This run uses the ASAP7 PDK with modified .lib files. The gates' delay, capacitance and power values were changed, so the results differ from those of the original ASAP7. The other PDK files (.lef, .gds, wire RC) are unchanged.

<file path="config.mk">
export PLATFORM = asap7
export DESIGN_NAME = trap_sequencer_flat
export DESIGN_NICKNAME = d
export VERILOG_FILES = /design/src/rtl/trap_sequencer_if.sv /design/src/rtl/trap_sequencer.sv /design/src/flat_wrapper.sv
export SDC_FILE = /design/constraint.sdc
export NUM_CORES = 1
export LEC_CHECK = 0
export BUFFER_PORTS_ARGS = -buffer_cell BUFx2_ASAP7_75t_R
export CAP_MARGIN = 20
export CORE_AREA = 2.5 2.5 16.5 16.7
export CORNER = TC
export DETAILED_ROUTE_END_ITERATION = 16
export DIE_AREA = 0 0 19 19.2
export GPL_TIMING_DRIVEN = 0
export PLACE_DENSITY = 0.83
export SLEW_MARGIN = 20
export SYNTH_ARGS = -nofsm -noshare
export SYNTH_HDL_FRONTEND = slang
export SYNTH_SLANG_ARGS = --single-unit
export TC_NLDM_LIB_FILES = /design/modified/asap7sc7p5t_AO_RVT_TT_nldm_211120.lib /design/modified/asap7sc7p5t_INVBUF_RVT_TT_nldm_220122.lib /design/modified/asap7sc7p5t_OA_RVT_TT_nldm_211120.lib /design/modified/asap7sc7p5t_SIMPLE_RVT_TT_nldm_211120.lib /design/modified/asap7sc7p5t_SEQ_RVT_TT_nldm_220123.lib
</file>
<file path="constraint.sdc">
# times in ps, capacitances in fF
create_clock -name clk -period 480 [get_ports clk]
set_input_delay 48 -clock clk [delete_from_list [all_inputs] [get_ports clk]]
set_output_delay 48 -clock clk [all_outputs]
set_load 2 [all_outputs]
</file>
<file path="src/rtl/trap_sequencer_if.sv">
// Core <-> trap sequencer bus: boundary request inputs, CSR values, and the
// trap/return strobes and CSR update values sent back.
interface trap_sequencer_if #(
    parameter int XLEN = 32
);
    logic            instr_valid_i;
    logic [XLEN-1:0] pc_i;
    logic [31:0]     instr_i;
    logic [XLEN-1:0] bad_addr_i;
    logic [5:0]      exc_req_i;
    logic            mret_i;
    logic            mtime_exc_i;
    logic [XLEN-1:0] mtvec_i;
    logic [XLEN-1:0] mepc_i;

    logic            jumpingToMtvec_o;
    logic [XLEN-1:0] excCause_o;
    logic [XLEN-1:0] trapInfo_o;
    logic [XLEN-1:0] trapPc_o;
    logic            stall_o;
    logic            redirect_o;
    logic [XLEN-1:0] redirect_pc_o;
    logic            mret_o;
    logic [31:0]     trap_count_o;

    modport slave (
        input  instr_valid_i, pc_i, instr_i, bad_addr_i, exc_req_i, mret_i,
               mtime_exc_i, mtvec_i, mepc_i,
        output jumpingToMtvec_o, excCause_o, trapInfo_o, trapPc_o, stall_o,
               redirect_o, redirect_pc_o, mret_o, trap_count_o
    );

    modport master (
        output instr_valid_i, pc_i, instr_i, bad_addr_i, exc_req_i, mret_i,
               mtime_exc_i, mtvec_i, mepc_i,
        input  jumpingToMtvec_o, excCause_o, trapInfo_o, trapPc_o, stall_o,
               redirect_o, redirect_pc_o, mret_o, trap_count_o
    );
endinterface

</file>
<file path="src/rtl/trap_sequencer.sv">
// Machine-mode trap entry / MRET sequencer: prioritises boundary requests,
// captures mcause/mtval/mepc, strobes the CSR unit and redirects the PC.
module trap_sequencer #(
    parameter int              XLEN      = 32,
    parameter logic [XLEN-1:0] INT_CAUSE = XLEN'(32'h8000_0007)
) (
    input logic            clk,
    input logic            rst,
    trap_sequencer_if.slave bus
);
    typedef enum logic [1:0] {IDLE, ENTRY, VECTOR, RETURN} state_t;

    state_t          state_q, state_d;
    logic [XLEN-1:0] cause_q, cause_d;
    logic [XLEN-1:0] info_q, info_d;
    logic [XLEN-1:0] tpc_q, tpc_d;
    logic [31:0]     trap_cnt_q, trap_cnt_d;

    logic            jump;
    logic            redirect;
    logic [XLEN-1:0] redirect_pc;
    logic            mret_strobe;

    always_ff @(posedge clk or negedge rst) begin
        if (!rst) begin
            state_q    <= IDLE;
            cause_q    <= '0;
            info_q     <= '0;
            tpc_q      <= '0;
            trap_cnt_q <= '0;
        end else begin
            state_q    <= state_d;
            cause_q    <= cause_d;
            info_q     <= info_d;
            tpc_q      <= tpc_d;
            trap_cnt_q <= trap_cnt_d;
        end
    end

    always_comb begin
        state_d     = state_q;
        cause_d     = cause_q;
        info_d      = info_q;
        tpc_d       = tpc_q;
        trap_cnt_d  = trap_cnt_q;
        jump        = 1'b0;
        redirect    = 1'b0;
        redirect_pc = '0;
        mret_strobe = 1'b0;

        case (state_q)
            IDLE: begin
                // Requests are only looked at on a commit boundary; a losing
                // request is simply dropped.
                if (bus.instr_valid_i) begin
                    if ((|bus.exc_req_i) || bus.mtime_exc_i) begin
                        state_d = ENTRY;
                        tpc_d   = bus.pc_i;
                        if (bus.exc_req_i[0]) begin
                            cause_d = XLEN'(0);
                            info_d  = bus.bad_addr_i;
                        end else if (bus.exc_req_i[1]) begin
                            cause_d = XLEN'(2);
                            info_d  = XLEN'(bus.instr_i);
                        end else if (bus.exc_req_i[2]) begin
                            cause_d = XLEN'(3);
                            info_d  = bus.pc_i;
                        end else if (bus.exc_req_i[3]) begin
                            cause_d = XLEN'(11);
                            info_d  = '0;
                        end else if (bus.exc_req_i[4]) begin
                            cause_d = XLEN'(4);
                            info_d  = bus.bad_addr_i;
                        end else if (bus.exc_req_i[5]) begin
                            cause_d = XLEN'(6);
                            info_d  = bus.bad_addr_i;
                        end else begin
                            cause_d = INT_CAUSE;
                            info_d  = '0;
                        end
                    end else if (bus.mret_i) begin
                        state_d = RETURN;
                    end
                end
            end
            ENTRY: begin
                jump       = 1'b1;
                trap_cnt_d = trap_cnt_q + 32'd1;
                state_d    = VECTOR;
            end
            VECTOR: begin
                redirect    = 1'b1;
                redirect_pc = bus.mtvec_i & ~XLEN'(3);
                state_d     = IDLE;
            end
            RETURN: begin
                mret_strobe = 1'b1;
                redirect    = 1'b1;
                redirect_pc = bus.mepc_i;
                state_d     = IDLE;
            end
            default: state_d = IDLE;
        endcase
    end

    assign bus.jumpingToMtvec_o = jump;
    assign bus.excCause_o       = cause_q;
    assign bus.trapInfo_o       = info_q;
    assign bus.trapPc_o         = tpc_q;
    assign bus.stall_o          = (state_q != IDLE);
    assign bus.redirect_o       = redirect;
    assign bus.redirect_pc_o    = redirect_pc;
    assign bus.mret_o           = mret_strobe;
    assign bus.trap_count_o     = trap_cnt_q;
endmodule

</file>
<file path="src/flat_wrapper.sv">
// flat-port wrapper written by rule: the top's interface ports become plain ports
module trap_sequencer_flat 
#(
    parameter int              XLEN      = 32,
    parameter logic [XLEN-1:0] INT_CAUSE = XLEN'(32'h8000_0007)
)
  (clk, rst, bus_instr_valid_i, bus_pc_i, bus_instr_i, bus_bad_addr_i, bus_exc_req_i, bus_mret_i, bus_mtime_exc_i, bus_mtvec_i, bus_mepc_i, bus_jumpingToMtvec_o, bus_excCause_o, bus_trapInfo_o, bus_trapPc_o, bus_stall_o, bus_redirect_o, bus_redirect_pc_o, bus_mret_o, bus_trap_count_o);
  trap_sequencer_if #(.XLEN(XLEN)) bus_i ();
  input logic clk;
  input logic rst;
  input wire logic [$bits(bus_i.instr_valid_i)-1:0] bus_instr_valid_i;
  input wire logic [$bits(bus_i.pc_i)-1:0] bus_pc_i;
  input wire logic [$bits(bus_i.instr_i)-1:0] bus_instr_i;
  input wire logic [$bits(bus_i.bad_addr_i)-1:0] bus_bad_addr_i;
  input wire logic [$bits(bus_i.exc_req_i)-1:0] bus_exc_req_i;
  input wire logic [$bits(bus_i.mret_i)-1:0] bus_mret_i;
  input wire logic [$bits(bus_i.mtime_exc_i)-1:0] bus_mtime_exc_i;
  input wire logic [$bits(bus_i.mtvec_i)-1:0] bus_mtvec_i;
  input wire logic [$bits(bus_i.mepc_i)-1:0] bus_mepc_i;
  output wire logic [$bits(bus_i.jumpingToMtvec_o)-1:0] bus_jumpingToMtvec_o;
  output wire logic [$bits(bus_i.excCause_o)-1:0] bus_excCause_o;
  output wire logic [$bits(bus_i.trapInfo_o)-1:0] bus_trapInfo_o;
  output wire logic [$bits(bus_i.trapPc_o)-1:0] bus_trapPc_o;
  output wire logic [$bits(bus_i.stall_o)-1:0] bus_stall_o;
  output wire logic [$bits(bus_i.redirect_o)-1:0] bus_redirect_o;
  output wire logic [$bits(bus_i.redirect_pc_o)-1:0] bus_redirect_pc_o;
  output wire logic [$bits(bus_i.mret_o)-1:0] bus_mret_o;
  output wire logic [$bits(bus_i.trap_count_o)-1:0] bus_trap_count_o;
  assign bus_i.instr_valid_i = bus_instr_valid_i;
  assign bus_i.pc_i = bus_pc_i;
  assign bus_i.instr_i = bus_instr_i;
  assign bus_i.bad_addr_i = bus_bad_addr_i;
  assign bus_i.exc_req_i = bus_exc_req_i;
  assign bus_i.mret_i = bus_mret_i;
  assign bus_i.mtime_exc_i = bus_mtime_exc_i;
  assign bus_i.mtvec_i = bus_mtvec_i;
  assign bus_i.mepc_i = bus_mepc_i;
  assign bus_jumpingToMtvec_o = bus_i.jumpingToMtvec_o;
  assign bus_excCause_o = bus_i.excCause_o;
  assign bus_trapInfo_o = bus_i.trapInfo_o;
  assign bus_trapPc_o = bus_i.trapPc_o;
  assign bus_stall_o = bus_i.stall_o;
  assign bus_redirect_o = bus_i.redirect_o;
  assign bus_redirect_pc_o = bus_i.redirect_pc_o;
  assign bus_mret_o = bus_i.mret_o;
  assign bus_trap_count_o = bus_i.trap_count_o;
  trap_sequencer #(.XLEN(XLEN), .INT_CAUSE(INT_CAUSE)) u_core (.clk(clk), .rst(rst), .bus(bus_i));
endmodule
</file>
<file path="asap7_excerpts/config.mk">
# Excerpt of asap7/config.mk
# The design's config.mk overrides what is set with ?=.
export DONT_USE_CELLS          = *x1p*_ASAP7* *xp*_ASAP7*
export DONT_USE_CELLS          += SDF* ICG*
export IO_PLACER_H             ?= M4
export IO_PLACER_V             ?= M5
export PLACE_DENSITY ?= 0.60
export MIN_ROUTING_LAYER       ?= M2
export MIN_CLK_ROUTING_LAYER   ?= M4
export MAX_ROUTING_LAYER       ?= M7
</file>
<file path="asap7_excerpts/tech.lef">
# Excerpt of asap7/lef/asap7_tech_1x_201209.lef
LAYER M1
  TYPE ROUTING ;
  DIRECTION VERTICAL ;
  PITCH 0.036 ;
  WIDTH 0.018 ;
END M1
LAYER M2
  TYPE ROUTING ;
  DIRECTION HORIZONTAL ;
  WIDTH 0.018 ;
  PITCH 0.045 0.036 ;
END M2
LAYER M3
  TYPE ROUTING ;
  DIRECTION VERTICAL ;
  PITCH 0.036 ;
  WIDTH 0.018 ;
END M3
LAYER M4
  TYPE ROUTING ;
  DIRECTION HORIZONTAL ;
  PITCH 0.048 ;
  WIDTH 0.024 ;
END M4
LAYER M5
  TYPE ROUTING ;
  DIRECTION VERTICAL ;
  PITCH 0.048 ;
  WIDTH 0.024 ;
END M5
LAYER M6
  TYPE ROUTING ;
  DIRECTION HORIZONTAL ;
  PITCH 0.064 ;
  WIDTH 0.032 ;
END M6
LAYER M7
  TYPE ROUTING ;
  DIRECTION VERTICAL ;
  PITCH 0.064 ;
  WIDTH 0.032 ;
  TYPE ROUTING ;
  DIRECTION VERTICAL ;
END M7
# Excerpt of asap7/lef/asap7sc7p5t_28_R_1x_220121a.lef
SITE asap7sc7p5t
  CLASS CORE ;
  SIZE 0.054 BY 0.270 ;
END asap7sc7p5t
</file>
<file path="asap7_excerpts/setRC.tcl">
# Excerpt of asap7/setRC.tcl
# Resistance in kohm and capacitance in fF, per um of wire. Final timing uses extracted values instead.
set_layer_rc -layer M2 -resistance 4.62311E-02 -capacitance 1.84542E-01
set_layer_rc -layer M3 -resistance 3.63251E-02 -capacitance 1.53955E-01
set_layer_rc -layer M4 -resistance 2.03083E-02 -capacitance 1.89434E-01
set_layer_rc -layer M5 -resistance 1.93005E-02 -capacitance 1.71593E-01
set_layer_rc -layer M6 -resistance 1.18619E-02 -capacitance 1.76146E-01
set_layer_rc -layer M7 -resistance 1.25311E-02 -capacitance 1.47030E-01
set_wire_rc -signal -resistance 3.23151E-02 -capacitance 1.73323E-01
set_wire_rc -clock -resistance 5.13971E-02 -capacitance 1.44549E-01
</file>
<file path="asap7_excerpts/modified/cells.lib">
/* Modified .lib (not the original ASAP7 values) */
/* An excerpt, not the whole library; the values are the modified ones that the flow read. Cells:
   for some kinds of gate, the type with the most total area after synthesis of run 1. Some cells of
   the worst setup path after synthesis of run 1 are included. Delay tables are given for some arcs
   of that path, cut to the rows and columns near its slews and loads. Where several tables fit an
   arc's edges, the slowest sets its delay; tables that set no delay on this path are left out.
   Further tables are examples, with their first few index points only. All files have the units and
   conditions of the first. Everything else is left out. */
/* /design/modified/asap7sc7p5t_AO_RVT_TT_nldm_211120.lib (modified) */
library (asap7sc7p5t_AO_RVT_TT_nldm_211120) {
  delay_model : table_lookup;
  capacitive_load_unit (1,ff);
  leakage_power_unit : "1pW";
  time_unit : "1ps";
  voltage_unit : "1V";
  nom_voltage : 0.7;
  lu_table_template (delay_template_7x7_x1) {
    variable_1 : input_net_transition;
    variable_2 : total_output_net_capacitance;
  }
  power_lut_template (power_template_7x7_x1) {
    variable_1 : input_transition_time;
    variable_2 : total_output_net_capacitance;
  }
  cell (AO21x1_ASAP7_75t_R) {
    area : 0.08748;
    leakage_power () {
      value : 186.853;
    }
    pin (Y) {
      direction : output;
      function : "(A1 * A2) + (B)";
      timing () {
        related_pin : "A1";
        timing_sense : positive_unate;
        timing_type : combinational;
        cell_rise (delay_template_7x7_x1) {
          index_1 ("5, 10, 20");
          index_2 ("0.72, 1.44");
          values ( \
            "22.5502, 26.9762", \
            "24.0486, 28.4725", \
            "26.8009, 31.2295" \
          );
        }
      }
      internal_power () {
        related_pin : "B";
        when : "(!A1 * !A2)";
        rise_power (power_template_7x7_x1) {
          index_1 ("5, 10");
          index_2 ("0.72, 1.44");
          values ( \
            "0.118254, 0.122997", \
            "0.113387, 0.117862" \
          );
        }
      }
    }
    pin (A1) {
      direction : input;
      capacitance : 0.756194;
    }
    pin (A2) {
      direction : input;
      capacitance : 0.775227;
    }
    pin (B) {
      direction : input;
      capacitance : 0.776202;
    }
  }
}
/* /design/modified/asap7sc7p5t_INVBUF_RVT_TT_nldm_220122.lib (modified) */
library (asap7sc7p5t_INVBUF_RVT_TT_nldm_211120) {
  lu_table_template (delay_template_7x7_x1) {
    variable_1 : input_net_transition;
    variable_2 : total_output_net_capacitance;
  }
  cell (BUFx2_ASAP7_75t_R) {
    area : 0.0729;
    leakage_power () {
      value : 281.038;
    }
    pin (Y) {
      direction : output;
      function : "A";
      timing () {
        related_pin : "A";
        timing_sense : positive_unate;
        timing_type : combinational;
        cell_rise (delay_template_7x7_x1) {
          index_1 ("10, 20, 40");
          index_2 ("2.88, 5.76, 11.52");
          values ( \
            "24.4456, 31.219, 43.8772", \
            "28.0665, 34.6886, 47.3439", \
            "34.144, 40.8352, 53.5446" \
          );
        }
      }
    }
    pin (A) {
      direction : input;
      capacitance : 0.55565;
    }
  }
  cell (INVx1_ASAP7_75t_R) {
    area : 0.04374;
    leakage_power () {
      value : 82.3657;
    }
    pin (Y) {
      direction : output;
      function : "!A";
      timing () {
        related_pin : "A";
        timing_sense : negative_unate;
        timing_type : combinational;
        cell_rise (delay_template_7x7_x1) {
          index_1 ("5, 10, 20");
          index_2 ("0.72, 1.44, 2.88");
          values ( \
            "10.2917, 14.6635, 23.2075", \
            "12.962, 17.3077, 25.7962", \
            "17.2739, 22.7502, 31.5353" \
          );
        }
      }
    }
    pin (A) {
      direction : input;
      capacitance : 0.626127;
    }
  }
}
/* /design/modified/asap7sc7p5t_OA_RVT_TT_nldm_211120.lib (modified) */
library (asap7sc7p5t_OA_RVT_TT_nldm_211120) {
  lu_table_template (delay_template_7x7_x1) {
    variable_1 : input_net_transition;
    variable_2 : total_output_net_capacitance;
  }
  cell (OA21x2_ASAP7_75t_R) {
    area : 0.10206;
    leakage_power () {
      value : 311.188;
    }
    pin (Y) {
      direction : output;
      function : "(A1 * B) + (A2 * B)";
      timing () {
        related_pin : "A2";
        timing_sense : positive_unate;
        timing_type : combinational;
        cell_rise (delay_template_7x7_x1) {
          index_1 ("20, 40");
          index_2 ("1.44, 2.88, 5.76");
          values ( \
            "45.1467, 51.82, 63.2569", \
            "54.8242, 61.589, 73.1108" \
          );
        }
      }
      timing () {
        related_pin : "B";
        timing_sense : positive_unate;
        timing_type : combinational;
        when : "(A1 * !A2)";
        cell_rise (delay_template_7x7_x1) {
          index_1 ("10, 20, 40, 80");
          index_2 ("1.44, 2.88");
          values ( \
            "41.2985, 47.9153", \
            "45.4183, 52.0245", \
            "52.7314, 59.4178", \
            "63.7069, 70.5753" \
          );
        }
      }
    }
    pin (A1) {
      direction : input;
      capacitance : 0.52695;
    }
    pin (A2) {
      direction : input;
      capacitance : 0.555646;
    }
    pin (B) {
      direction : input;
      capacitance : 0.544021;
    }
  }
}
/* /design/modified/asap7sc7p5t_SIMPLE_RVT_TT_nldm_211120.lib (modified) */
library (asap7sc7p5t_SIMPLE_RVT_TT_nldm_211120) {
  lu_table_template (delay_template_7x7_x1) {
    variable_1 : input_net_transition;
    variable_2 : total_output_net_capacitance;
  }
  power_lut_template (power_template_7x7_x1) {
    variable_1 : input_transition_time;
    variable_2 : total_output_net_capacitance;
  }
  cell (AND2x2_ASAP7_75t_R) {
    area : 0.08748;
    leakage_power () {
      value : 298.074;
    }
    pin (Y) {
      direction : output;
      function : "(A * B)";
      internal_power () {
        related_pin : "B";
        rise_power (power_template_7x7_x1) {
          index_1 ("5, 10");
          index_2 ("1.44, 2.88");
          values ( \
            "0.243385, 0.254403", \
            "0.238684, 0.249581" \
          );
        }
      }
    }
    pin (A) {
      direction : input;
      capacitance : 0.478493;
    }
    pin (B) {
      direction : input;
      capacitance : 0.521059;
    }
  }
  cell (AND3x4_ASAP7_75t_R) {
    area : 0.20412;
    pin (Y) {
      direction : output;
      function : "(A * B * C)";
      timing () {
        related_pin : "A";
        timing_sense : positive_unate;
        timing_type : combinational;
        cell_rise (delay_template_7x7_x1) {
          index_1 ("80, 160, 320");
          index_2 ("2.88, 5.76, 11.52");
          values ( \
            "69.5381, 76.5265, 88.1832", \
            "85.8614, 93.0958, 104.756", \
            "105.451, 113.451, 125.748" \
          );
        }
      }
    }
    pin (A) {
      direction : input;
      capacitance : 0.984962;
    }
    pin (B) {
      direction : input;
      capacitance : 0.943315;
    }
    pin (C) {
      direction : input;
      capacitance : 0.974943;
    }
  }
  cell (NAND2x1_ASAP7_75t_R) {
    area : 0.08748;
    leakage_power () {
      value : 168.786;
    }
    pin (Y) {
      direction : output;
      function : "(!A) + (!B)";
      timing () {
        related_pin : "A";
        timing_sense : negative_unate;
        timing_type : combinational;
        cell_rise (delay_template_7x7_x1) {
          index_1 ("5, 10, 20");
          index_2 ("0.72, 1.44, 2.88");
          values ( \
            "15.6694, 20.1454, 28.8754", \
            "18.2597, 22.8825, 31.5835", \
            "23.7836, 28.3193, 37.128" \
          );
        }
      }
    }
    pin (A) {
      direction : input;
      capacitance : 1.27734;
    }
    pin (B) {
      direction : input;
      capacitance : 1.27753;
    }
  }
  cell (NOR2x1_ASAP7_75t_R) {
    area : 0.08748;
    leakage_power () {
      value : 202.695;
    }
    pin (Y) {
      direction : output;
      function : "(!A * !B)";
      timing () {
        related_pin : "A";
        timing_sense : negative_unate;
        timing_type : combinational;
        cell_rise (delay_template_7x7_x1) {
          index_1 ("5, 10");
          index_2 ("0.72, 1.44");
          values ( \
            "10.8255, 14.098", \
            "12.5793, 15.8777" \
          );
        }
      }
    }
    pin (A) {
      direction : input;
      capacitance : 1.08147;
    }
    pin (B) {
      direction : input;
      capacitance : 1.09855;
    }
  }
  cell (OR4x1_ASAP7_75t_R) {
    area : 0.10206;
    leakage_power () {
      value : 210.52;
    }
    pin (Y) {
      direction : output;
      function : "(A) + (B) + (C) + (D)";
      timing () {
        related_pin : "A";
        timing_sense : positive_unate;
        timing_type : combinational;
        cell_rise (delay_template_7x7_x1) {
          index_1 ("5, 10, 20");
          index_2 ("0.72, 1.44, 2.88");
          values ( \
            "14.0364, 17.2247, 23.2806", \
            "15.7991, 18.9723, 25.0338", \
            "18.8306, 22.0057, 28.0751" \
          );
        }
      }
    }
    pin (A) {
      direction : input;
      capacitance : 0.798875;
    }
    pin (B) {
      direction : input;
      capacitance : 0.739486;
    }
    pin (C) {
      direction : input;
      capacitance : 0.734021;
    }
    pin (D) {
      direction : input;
      capacitance : 0.760091;
    }
  }
  cell (TIEHIx1_ASAP7_75t_R) {
    area : 0.04374;
    leakage_power () {
      value : 1.94657;
    }
    pin (H) {
      direction : output;
      function : "1";
    }
  }
  cell (XNOR2x2_ASAP7_75t_R) {
    area : 0.16038;
    leakage_power () {
      value : 487.266;
    }
    pin (Y) {
      direction : output;
      function : "(A * B) + (!A * !B)";
      timing () {
        related_pin : "A";
        timing_sense : positive_unate;
        timing_type : combinational;
        when : "B";
        cell_rise (delay_template_7x7_x1) {
          index_1 ("5, 10");
          index_2 ("1.44, 2.88, 5.76");
          values ( \
            "22.5675, 26.3761, 32.9167", \
            "23.7574, 27.5655, 34.1074" \
          );
        }
      }
    }
    pin (A) {
      direction : input;
      capacitance : 0.87539;
    }
    pin (B) {
      direction : input;
      capacitance : 0.846313;
    }
  }
}
/* /design/modified/asap7sc7p5t_SEQ_RVT_TT_nldm_220123.lib (modified) */
library (asap7sc7p5t_SEQ_RVT_TT_nldm_220123) {
  lu_table_template (delay_template_7x7) {
    variable_1 : input_net_transition;
    variable_2 : total_output_net_capacitance;
  }
  power_lut_template (passive_power_template_7x1) {
    variable_1 : input_transition_time;
  }
  cell (DFFASRHQNx1_ASAP7_75t_R) {
    area : 0.37908;
    leakage_power () {
      value : 380.893;
    }
    pin (QN) {
      direction : output;
      function : "IQN";
      timing () {
        related_pin : "CLK";
        timing_sense : non_unate;
        timing_type : rising_edge;
        cell_rise (delay_template_7x7) {
          index_1 ("5, 10, 20");
          index_2 ("2.88, 5.76");
          values ( \
            "103.353, 125.783", \
            "106.101, 128.533", \
            "111.449, 133.873" \
          );
        }
      }
    }
    pin (CLK) {
      direction : input;
      capacitance : 0.444383;
      internal_power () {
        when : "(!D * !RESETN * !SETN * !QN)";
        rise_power (passive_power_template_7x1) {
          index_1 ("5, 10, 20");
          values ( \
            "0.355129, 0.351264, 0.344773" \
          );
        }
      }
    }
    pin (D) {
      direction : input;
      capacitance : 0.539212;
    }
    pin (RESETN) {
      direction : input;
      capacitance : 0.710198;
    }
    pin (SETN) {
      direction : input;
      capacitance : 1.03627;
    }
    ff (IQN,IQNN) {
      clear : "!SETN";
      clocked_on : "CLK";
      next_state : "!D";
      preset : "!RESETN";
    }
  }
}
</file>
Results with the modified .lib:
# The excerpt's cells in the synthesized netlist of run 1
# synth_cell_usage
cell_type	n	area_um2
DFFASRHQNx1	103	39.045
AND2x2	159	13.909
AO21x1	96	8.398
XNOR2x2	29	4.651
INVx1	106	4.636
BUFx2	62	4.520
OA21x2	39	3.980
OR4x1	22	2.245
NOR2x1	8	0.700
NAND2x1	4	0.350
AND3x4	1	0.204
TIEHIx1	1	0.044
other types (12)	92	10.964
total	722	93.647

# Worst setup path after synthesis of run 1, arc by arc
# OpenSTA, ideal clock, no wires.
# synth_path_start
kind	flip-flop to flip-flop
launch_clk_at_ps	0.0
# synth_arcs
cell_type	pins	edge_in_out	input_slew_ps	load_fF	arc_delay_ps	out_arrival_ps
DFFASRHQNx1	CLK->QN	rise->rise	0.0	4.41	112.5	112.5
AND3x4	A->Y	rise->rise	82.7	4.74	74.6	187.1
OA21x2	B->Y	rise->rise	32.9	2.87	56.7	243.8
BUFx3	A->Y	rise->rise	33.5	5.41	33.1	276.9
BUFx2	A->Y	rise->rise	22.5	5.55	35.0	311.9
OA21x2	A2->Y	rise->rise	30.9	0.54	46.2	358.1
# synth_capture
arrival_time_ps	358.1
required_time_ps	439.4
path_slack_ps	81.3

Results with the modified .lib:
==> summary.txt, run 1 <==
Logic synthesis
  • Synth warnings: 1
  • Largest area contributor in the netlist: DFFASRHQNx1
  • Post-synth top cells: 159 x AND2x2, 106 x INVx1, 103 x DFFASRHQNx1
  • Top-area cell type share of the netlist area: 0.4169
  • Top FF cell, synth: DFFASRHQNx1
  • Async set-reset flop share out of synthesis: 1.000
  • Ranking of synthesized cells by area: DFFASRHQNx1 42%, AND2x2 15%, AO21x1 9.0%, AO221x1 5.0%, XNOR2x2 5.0%
  • Mapped Cells: roughly 720
  • Register area share after synthesis: 0.4169
  • Mapped Area: about 94 um^2
  • Syn Area/Cell: ~0.13 um^2
  • Post-synth cell types: 24
  • Top-count cell post-synth: AND2x2
  • Flops & latches, synth: just over 100

Global route
  • GRT overflow: 0
  • Largest net degree at the start of global routing: 43
  • Vias in the first global route: 7709
  • Global-route wire length before repair: roughly 4.5 mm
  • Total track usage: 0.1003

Setup path
  • Crit path required time: roughly 430 ps
  • Critical path launch point type: flip-flop
  • Crit end category: output port
  • Most used cell, CP: BUFx2
  • Delay-heaviest family, CP: buffers and inverters
  • CP Data Arrival Time: 408 ps
  • Crit path buf inv count: 4
  • Critical Path Fanout Max: 10
  • CP max stage cell: DFFASRHQNx1
  • CP peak stage delay: 107 ps
  • Critical-path cell list: BUFx2, INVx1, BUFx2, AO21x1, AND2x2, BUFx2
  • Worst setup path category: reg -> out

Routing
  • Detail Route Antenna Nets: 0
  • DRC viols: 0
  • Vias per std cell: 6.456
  • Vias post-DR: about 8.3k
  • First-pass DRT Iterations: 4
  • WL final: 3.149 mm
  • DR iter-0 viols: 159
  • Routed WL per cell: ~2.5 um

Cells and area
  • Final instance area: about 130 um^2
  • Nets: roughly 1.3k
  • Syn-to-layout area delta: 36.28%
  • Antenna Diode Count: 0
  • Layout cell share with drive strength beyond 1: 0.5378
  • Fin cells: 1279

Placement
  • Placed Instances: about 1.3k
  • RePlAce Congestion: 0.5729
  • Area post-placement: roughly 130 um^2
  • HPWL after detailed placement: 2.670 mm
  • Port bufs: ~300
  • DP Worst Slack: about 41 ps

Power
  • Cell Pwr Density: about 7200 nW/um^2
  • Worst VDD drop: around 2100 uV
  • Leak Pwr: between 0.15 and 0.2 uW

CTS
  • Htree depth: 3
  • TritonCTS clock tree: done
  • Clock slew at reported path FFs: about 29 ps
  • CTS root buffer: BUFx4
  • Max clock buf depth: 2
  • Num CTS Buffers: 9
  • TritonCTS sink count: 103
  • Insertion delay to the later sink of the worst-skew pair: 75 ps

STA
  • Clock Skew: 5.665 ps
  • Slew Limit Fails: 0
  • Post-route setup TNS: 0 ps
  • Slew margin rel.: 0.5566
  • Worst hold slack: 7.780 ps
  • RSZ-0062 raised after global routing: false
  • Actual slew at the worst max-slew pin: roughly 140 ps
  • Final Hold Vio Count: 0
  • Min Clock Period, post-route: roughly 460 ps
  • Final setup margin: between 20 and 25 ps
  • Fin crit share: 0.9499
  • Max Clk Rate: 2193 MHz
  • Final setup viols: 0

Die
  • DIE AREA: roughly 360 um^2
  • Core area: ~190 um^2
  • Num rows: ~50
  • Initial Utilization: 0.4881
  • Overall die width: approximately 19 um
  • Die height: 19.20 um
  • IO Pins: 335

Min path
  • Min-Delay Path Class: in -> reg

Outcome
  • Outcome: complete, no violations

Run
  • Max Cap Violations: 0
## state kept, by name (all words and copies together) (netlist names)
name,cells
u_core.bus.trapPc_o,32
u_core.state_q,2
u_core.bus.trapInfo_o,32
u_core.bus.excCause_o,5
u_core.bus.trap_count_o,32
## worst paths after layout
check | startpoint | to | slack (ps) | depth (start not counted)
max in group asynchronous | rst | u_core.bus.trapInfo_o[18] | 397 | 4
min in group asynchronous | rst | u_core.bus.trap_count_o[16] | 9 | 4
min | bus_mret_i | u_core.state_q[0] | 8 | 2
max | u_core.state_q[0] | bus_redirect_pc_o[14] | 24 | 6
min reg2reg | u_core.bus.excCause_o[3] | u_core.bus.excCause_o[3] | 96 | 1
max reg2reg | u_core.state_q[1] | u_core.bus.trapInfo_o[3] | 54 | 6
## final cells by class
| class | instances | area, um^2 |
|---|---|---|
| tie | 130 | 5.686 |
| clock buffer | 13 | 1.808 |
| sequential | 103 | 39.05 |
| buffer | 73 | 5.774 |
| tap | 102 | 2.974 |
| multi-input combinational | 438 | 44.10 |
| clock inverter | 3 | 0.2333 |
| timing repair buffer | 311 | 23.36 |
| inverter | 106 | 4.636 |
| fill | 1083 | 64.22 |
## kinds of logic (layout without fill, tap and decap cells)
| kind of cell | count (synthesis) | count (layout) | share of synthesized area |
|---|---|---|---|
| xor+xnor | 29 | 29 | 0.04967 |
| other cells | 2 | 130 | 0.0009341 |
| buf+inv | 179 | 506 | 0.1112 |
| compound gates | 173 | 173 | 0.1901 |
| flops | 103 | 103 | 0.4169 |
| simple gates | 236 | 236 | 0.2312 |
## power breakdown
| group | switching (uW) | total, uW | leakage (uW) | internal (uW) |
|---|---|---|---|---|
| Combinational | 187 | 380 | 0.156 | 193 |
| Sequential | 26.6 | 390 | 0.0227 | 364 |
| Clock | 84.6 | 153 | 0.00537 | 68.4 |
## cell usage in the layout (no fill, tap or decap), types with 2 or more instances in the layout
| cell type | count |
|---|---|
| OR3x1 | 20 |
| NOR3x1 | 2 |
| OR4x1 | 22 |
| OR2x2 | 5 |
| BUFx2 | 368 |
| TIEHIx1 | 103 |
| INVx3 | 2 |
| NAND2x1 | 4 |
| INVx1 | 106 |
| BUFx6f | 5 |
| OAI21x1 | 4 |
| OR5x1 | 14 |
| XNOR2x2 | 29 |
| TIELOx1 | 27 |
| BUFx4 | 10 |
| BUFx3 | 9 |
| AO21x1 | 96 |
| AO221x1 | 32 |
| OA21x2 | 39 |
| BUFx24 | 2 |
| NOR2x1 | 8 |
| DFFASRHQNx1 | 103 |
| AND2x2 | 159 |
## stage by stage
| step | power [uW] | utilization |
|---|---|---|
| after floorplan | 651.9 | - |
| after global placement | 774.6 | 0.6480 |
| after detailed placement | 779.6 | 0.6521 |
| after CTS | 926.5 | 0.6643 |
| after global routing | 953.4 | 0.6652 |
| final | 923.2 | 0.6652 |
## metal layers
layer / vias to the layer above / track usage / wire [um]
M5: 0 / 0.04889 / 256
M3: 774 / 0.1754 / 1268
M1: 3107 / - / -
M6: 0 / 0 / 0
M7: - / 0 / 0
M4: 177 / 0.08412 / 647
M2: 4199 / 0.1914 / 977
## what timing repair did
action / CTS / global route
hold endpoints to repair: 29 / 0
endpoints found under the setup margin: 30 / 8
resized for setup: 0 / 0
setup buffers: 1 / 2
hold buffers: 3 / 0
No activity file was read; power rests on OpenSTA's default activity.
==> run 2, diff against run 1 <==
REMOVE_ABC_BUFFERS = 1   (was default)
Results with the modified .lib:
==> run 2 against run 1 <==
  * Critical path type is now reg -> reg
  * Utilization decreased by 0.40 points
  * Via count decreased by 1.7%
  * Register-to-register slack got worse by 45 ps
  * Maximum frequency decreased by 3.1%
  * Clock-buffer cell count increased by 1
  * Total power increased by 2.1%
==> summary.txt, run 2 (synthesized netlist as in run 1, its figures left out) <==
STA
  • Clock Skew: 4.587 ps
  • Slew margin rel.: 0.5118
  • Actual slew at the worst max-slew pin: around 160 ps
  • Final setup viols: 0
  • Final Hold Vio Count: 0
  • Slew Limit Fails: 0
  • Fin crit share: 0.9801
  • Max Clk Rate: 2126 MHz
  • Worst hold slack: 6.976 ps
  • RSZ-0062 raised after global routing: true
  • Min Clock Period, post-route: approximately 470 ps

Power
  • Cell Pwr Density: around 7400 nW/um^2
  • Tot Pwr: 943.0 uW
  • Worst VDD drop: roughly 2500 uV
  • Leak Pwr: approximately 0.18 uW

Setup path
  • CP Data Arrival Time: 519 ps
  • Worst setup path startpoint: u_core.state_q[0]
  • Crit path to: u_core.bus.trapInfo_o[20]
  • Critical Path Fanout Max: 7
  • Reg2Reg Depth: 10
  • Reg-to-Reg Start: u_core.state_q[0]
  • Crit path required time: between 500 and 600 ps
  • Reg2reg end: u_core.bus.trapInfo_o[20]
  • Critical path launch point type: flip-flop
  • Worst setup path category: reg -> reg
  • Reg2Reg Setup Slack: about 9.6 ps
  • Crit end category: flip-flop

Run
  • Max Cap Violations: 0

Global route
  • Total track usage: 0.09528
  • GRT overflow: 0
  • Vias in the first global route: between 7k and 8k
  • Global-route wire length before repair: around 4.4 mm
  • Largest net degree at the start of global routing: 46

Routing
  • Vias post-DR: between 8k and 9k
  • Vias per std cell: around 6.5
  • DR iter-0 viols: 181
  • WL final: just over 3 mm
  • Routed WL per cell: around 2.4 um
  • Detail Route Antenna Nets: 0
  • First-pass DRT Iterations: 4
  • DRC viols: 0

Placement
  • Port bufs: about 310
  • RePlAce Congestion: approximately 0.56
  • HPWL after detailed placement: around 2.5 mm

CTS
  • Num CTS Buffers: 9
  • Htree depth: 3
  • CTS root buffer: BUFx4
  • Insertion delay to the later sink of the worst-skew pair: about 75 ps
  • Max clock buf depth: 2
  • TritonCTS sink count: slightly above 100
  • Clock slew at reported path FFs: slightly below 30 ps
  • TritonCTS clock tree: done

Die
  • Initial Utilization: 0.4881
  • IO Pins: about 340
  • DIE AREA: between 300 and 400 um^2
  • Overall die width: 19 um
  • Num rows: 51
  • Core area: approximately 190 um^2
  • Die height: between 15 and 20 um

Cells and area
  • Final core utilization: 0.6612
  • Most frequent cells in the layout: 308 x BUFx2, 159 x AND2x2, 103 x DFFASRHQNx1, 103 x TIEHIx1, 102 x INVx1
  • Commonest non-fill, non-tap cell in the layout: BUFx2
  • Antenna Diode Count: 0
  • Layout cell share with drive strength beyond 1: 0.5276
  • Nets: about 1.3k
  • Syn-to-layout area delta: 35.45%

Min path
  • Min-Delay Path Class: in -> reg

Outcome
  • Outcome: complete, no violations
run 2: worst min path at each step:
stage / cells after the start / slack, ps / from / endpoint
after floorplan: 0 / 14 / rst / u_core.bus.excCause_o[0]
after global placement: 2 / 93 / bus_mret_i / u_core.state_q[0]
after detailed placement: 1 / 46 / rst / u_core.bus.trap_count_o[23]
after CTS: 2 / 5 / bus_mret_i / u_core.state_q[0]
after global routing: 2 / 3 / bus_mret_i / u_core.state_q[0]
final: 2 / 7 / bus_mret_i / u_core.state_q[0]
run 2: cell type report:
class	instances	area (um^2)
Clock buffer	14	2.216
Clock inverter	2	0.1458
Fill cell	1029	65.00
Inverter	106	4.724
Multi-Input combinational cell	438	44.12
Sequential cell	103	39.05
Tap cell	102	2.974
Tie cell	130	5.686
Timing Repair Buffer	348	27.94
run 2: power breakdown:
| part | leakage (uW) | internal (uW) | total [uW] | switching, uW |
|---|---|---|---|---|
| logic | 0.153 | 198 | 385 | 187 |
| clock network | 0.00654 | 84.5 | 168 | 83.2 |
| registers | 0.0227 | 364 | 390 | 26.9 |
| total | 0.183 | 646 | 943 | 297 |
run 2: metrics by stage:
step	setup slack, ps	setup TNS (ps)	area (um^2)	std cells
after floorplan	-321.6	-26325	93.47	777
after global placement	-474.2	-41987	118.7	1184
after detailed placement	-63.72	-879.1	123.1	1213
after CTS	0.02204	0	126.0	1236
after global routing	-3.045	-6.875	126.8	1243
final	9.558	0	126.8	1243
run 2: repair_timing:
action,in CTS,in global routing
gates resized for setup,0,4
setup buffers,4,8
endpoints found under the hold margin,19,0
endpoints found under the setup margin,38,12
hold buffers,3,0
run 2: per-layer routing:
metal / wire [um] / track usage / vias up
M3: 1227 / 0.1661 / 729
M1: - / - / 3035
M7: 0 / 0 / -
M6: 0 / 0 / 0
M2: 890 / 0.1722 / 4131
M4: 558 / 0.07840 / 224
M5: 339 / 0.06010 / 0
run 2: critical path, stage by stage, from the launching register on:
cell and delay, ps:
DFFASRHQNx1 107, BUFx3 37, AND3x4 52, OAI21x1 26, BUFx3 29, BUFx3 26
BUFx4f 29, BUFx4f 28, BUFx3 31, AO221x1 33, OA21x2 43
==> run 3, diff against run 2 <==
GPL_TIMING_DRIVEN = 1   (was 0)
Results with the modified .lib:
==> run 3 against run 2 <==
  * Global-route usage fell by 0.081 points
  * Setup slack improved by 15 ps
  * Total power fell by 6.2%
  * Via count shrank 1.1%
  * Worst hold slack hardly changed
  * Cell area is 3.4% lower
  * Combinational power is 5% lower
  * Maximum frequency grew 3.3%
  * Highest routed layer is now M6
==> summary.txt, run 3 (synthesized netlist as in run 1, its figures left out) <==
STA
  • Slew margin rel.: 0.3450
  • Max Clk Rate: ~2200 MHz
  • Final setup viols: 0
  • RSZ-0062 raised after global routing: false
  • Fin crit share: 0.9484
  • Min Clock Period, post-route: between 400 and 500 ps
  • Actual slew at the worst max-slew pin: approximately 210 ps
  • Clock Skew: ~4.6 ps
  • Final Hold Vio Count: 0
  • Slew Limit Fails: 0

CTS
  • Max clock buf depth: 2
  • CTS root buffer: BUFx4
  • Insertion delay to the later sink of the worst-skew pair: 73 ps
  • TritonCTS sink count: a little over 100
  • Num CTS Buffers: 9
  • TritonCTS clock tree: done
  • Clock slew at reported path FFs: between 20 and 30 ps
  • Htree depth: 3

Setup path
  • Reg2reg end: u_core.bus.trapPc_o[15]
  • Critical Path Fanout Max: 32
  • Delay-heaviest family, CP: buffers and inverters
  • Worst setup path startpoint: u_core.state_q[1]
  • Reg-to-Reg Start: u_core.state_q[0]
  • CP peak stage delay: approximately 110 ps
  • CP max stage cell: DFFASRHQNx1
  • Crit end category: output port
  • Crit path required time: about 430 ps
  • Critical path launch point type: flip-flop
  • CP Data Arrival Time: a little over 400 ps
  • Critical-path cell list: BUFx3, INVx1, BUFx3, AND2x2, BUFx2
  • Reg2Reg Depth: 6
  • Worst setup path category: reg -> out
  • Reg2Reg Setup Slack: ~55 ps
  • Most used cell, CP: BUFx3
  • Crit path buf inv count: 4

Cells and area
  • Nets: 1288
  • Antenna Diode Count: 0
  • Layout filler cell count: approximately 1.1k
  • Sequential cell area: 39.05 um^2
  • Most frequent cells in the layout: 310 x BUFx2, 159 x AND2x2, 103 x INVx1, 103 x DFFASRHQNx1, 103 x TIEHIx1
  • Area occupied by multi-input gates: about 44 um^2
  • Final instance area: between 100 and 150 um^2
  • Commonest non-fill, non-tap cell in the layout: BUFx2
  • Syn-to-layout area delta: 30.86%
  • Layout cell share with drive strength beyond 1: 0.5178

Routing
  • DR iter-0 viols: about 210
  • Detail Route Antenna Nets: 0
  • Vias per std cell: 6.559
  • Routed WL per cell: 2.423 um
  • WL final: between 2 and 3 mm
  • Vias post-DR: around 8k
  • First-pass DRT Iterations: 4
  • DRC viols: 0

Die
  • Num rows: between 50 and 60
  • IO Pins: about 340
  • Overall die width: between 15 and 20 um
  • DIE AREA: approximately 360 um^2
  • Die height: about 19 um
  • Core area: between 150 and 200 um^2
  • Initial Utilization: 0.4881

Min path
  • Min-Delay Path Class: in -> reg
  • WHS Path Cells: 2
  • Hold endpoint: u_core.state_q[0]
  • Hold wc startpoint: bus_mret_i

Placement
  • Port bufs: approximately 300
  • HPWL after detailed placement: around 2.4 mm
  • Area post-placement: 120.5 um^2
  • RePlAce Congestion: 0.5746

Global route
  • GRT overflow: 0
  • Vias in the first global route: 7462
  • Global-route wire length before repair: approximately 4.3 mm
  • Largest net degree at the start of global routing: 53
  • Total track usage: 0.09447

Power
  • Cell Pwr Density: between 7000 and 8000 nW/um^2
  • Leak Pwr: approximately 0.17 uW
  • Tot Pwr: between 800 and 900 uW
  • Worst VDD drop: between 2000 and 3000 uV

Run
  • Max Cap Violations: 0

Outcome
  • Outcome: complete, no violations
[run 3: cell count changes in the layout (fill, tap and decap cells not counted), sizes merged]
cell,change
BUF,-21
INV,+2
[run 3: how the worst max path moves through the flow]
| stage | slack, ps | cells past startpoint | to |
|---|---|---|---|
| 2_1_floorplan | -322 | 4 | u_core.bus.trapInfo_o[0] |
| 3_3_place_gp | 73 | 5 | u_core.bus.trapPc_o[27] |
| 3_5_place_dp | 71 | 5 | u_core.bus.trapPc_o[0] |
| 6_report | 25 | 5 | bus_redirect_pc_o[20] |
| 5_1_grt | 2 | 6 | bus_redirect_pc_o[25] |
| 4_1_cts | 3 | 6 | bus_redirect_pc_o[25] |
[run 3: final cells by class]
type	instances	area share
sequential	103	0.3186
tap	102	0.02427
inverter	106	0.03819
timing repair buffer	329	0.1996
tie	130	0.04640
clock inverter	4	0.002855
multi-input combinational	438	0.3599
clock buffer	12	0.01011
[run 3: where the power goes]
| group | switching (uW) | internal (uW) |
|---|---|---|
| Clock | 82.9 | 45.0 |
| Sequential | 27.0 | 364 |
| Combinational | 182 | 184 |
[run 3: repair_timing]
item | 4_1_cts | 5_1_grt
resized for setup | 3 | 4
hold endpoints to repair | 63 | 3
gates cloned | 0 | 0
setup buffers | 0 | 1
setup endpoints to repair | 30 | 31
hold buffers | 3 | 1
[run 3: per-stage QoR]
step	TNS [ps]	utilization	setup WS [ps]	instances	hold slack, ps
CTS	0	0.6375	3.135	1222	3.313
global route	0	0.6388	1.509	1224	1.567
finish	0	0.6388	24.75	1224	6.976
detailed placement	0	0.6279	71.31	1203	68.33
floorplan	-26325	-	-321.6	777	14.35
global placement	0	0.6279	73.36	1203	67.35
[run 3: metal layers]
layer	wire, um	vias to the layer above	share of wire	global-route usage
M7	0	-	0	0
M6	8	0	0.0027	0
M5	349	4	0.12	0.06152
M4	603	215	0.20	0.08327
M3	1154	751	0.39	0.1562
M2	850	4061	0.29	0.1741
M1	-	2997	-	-
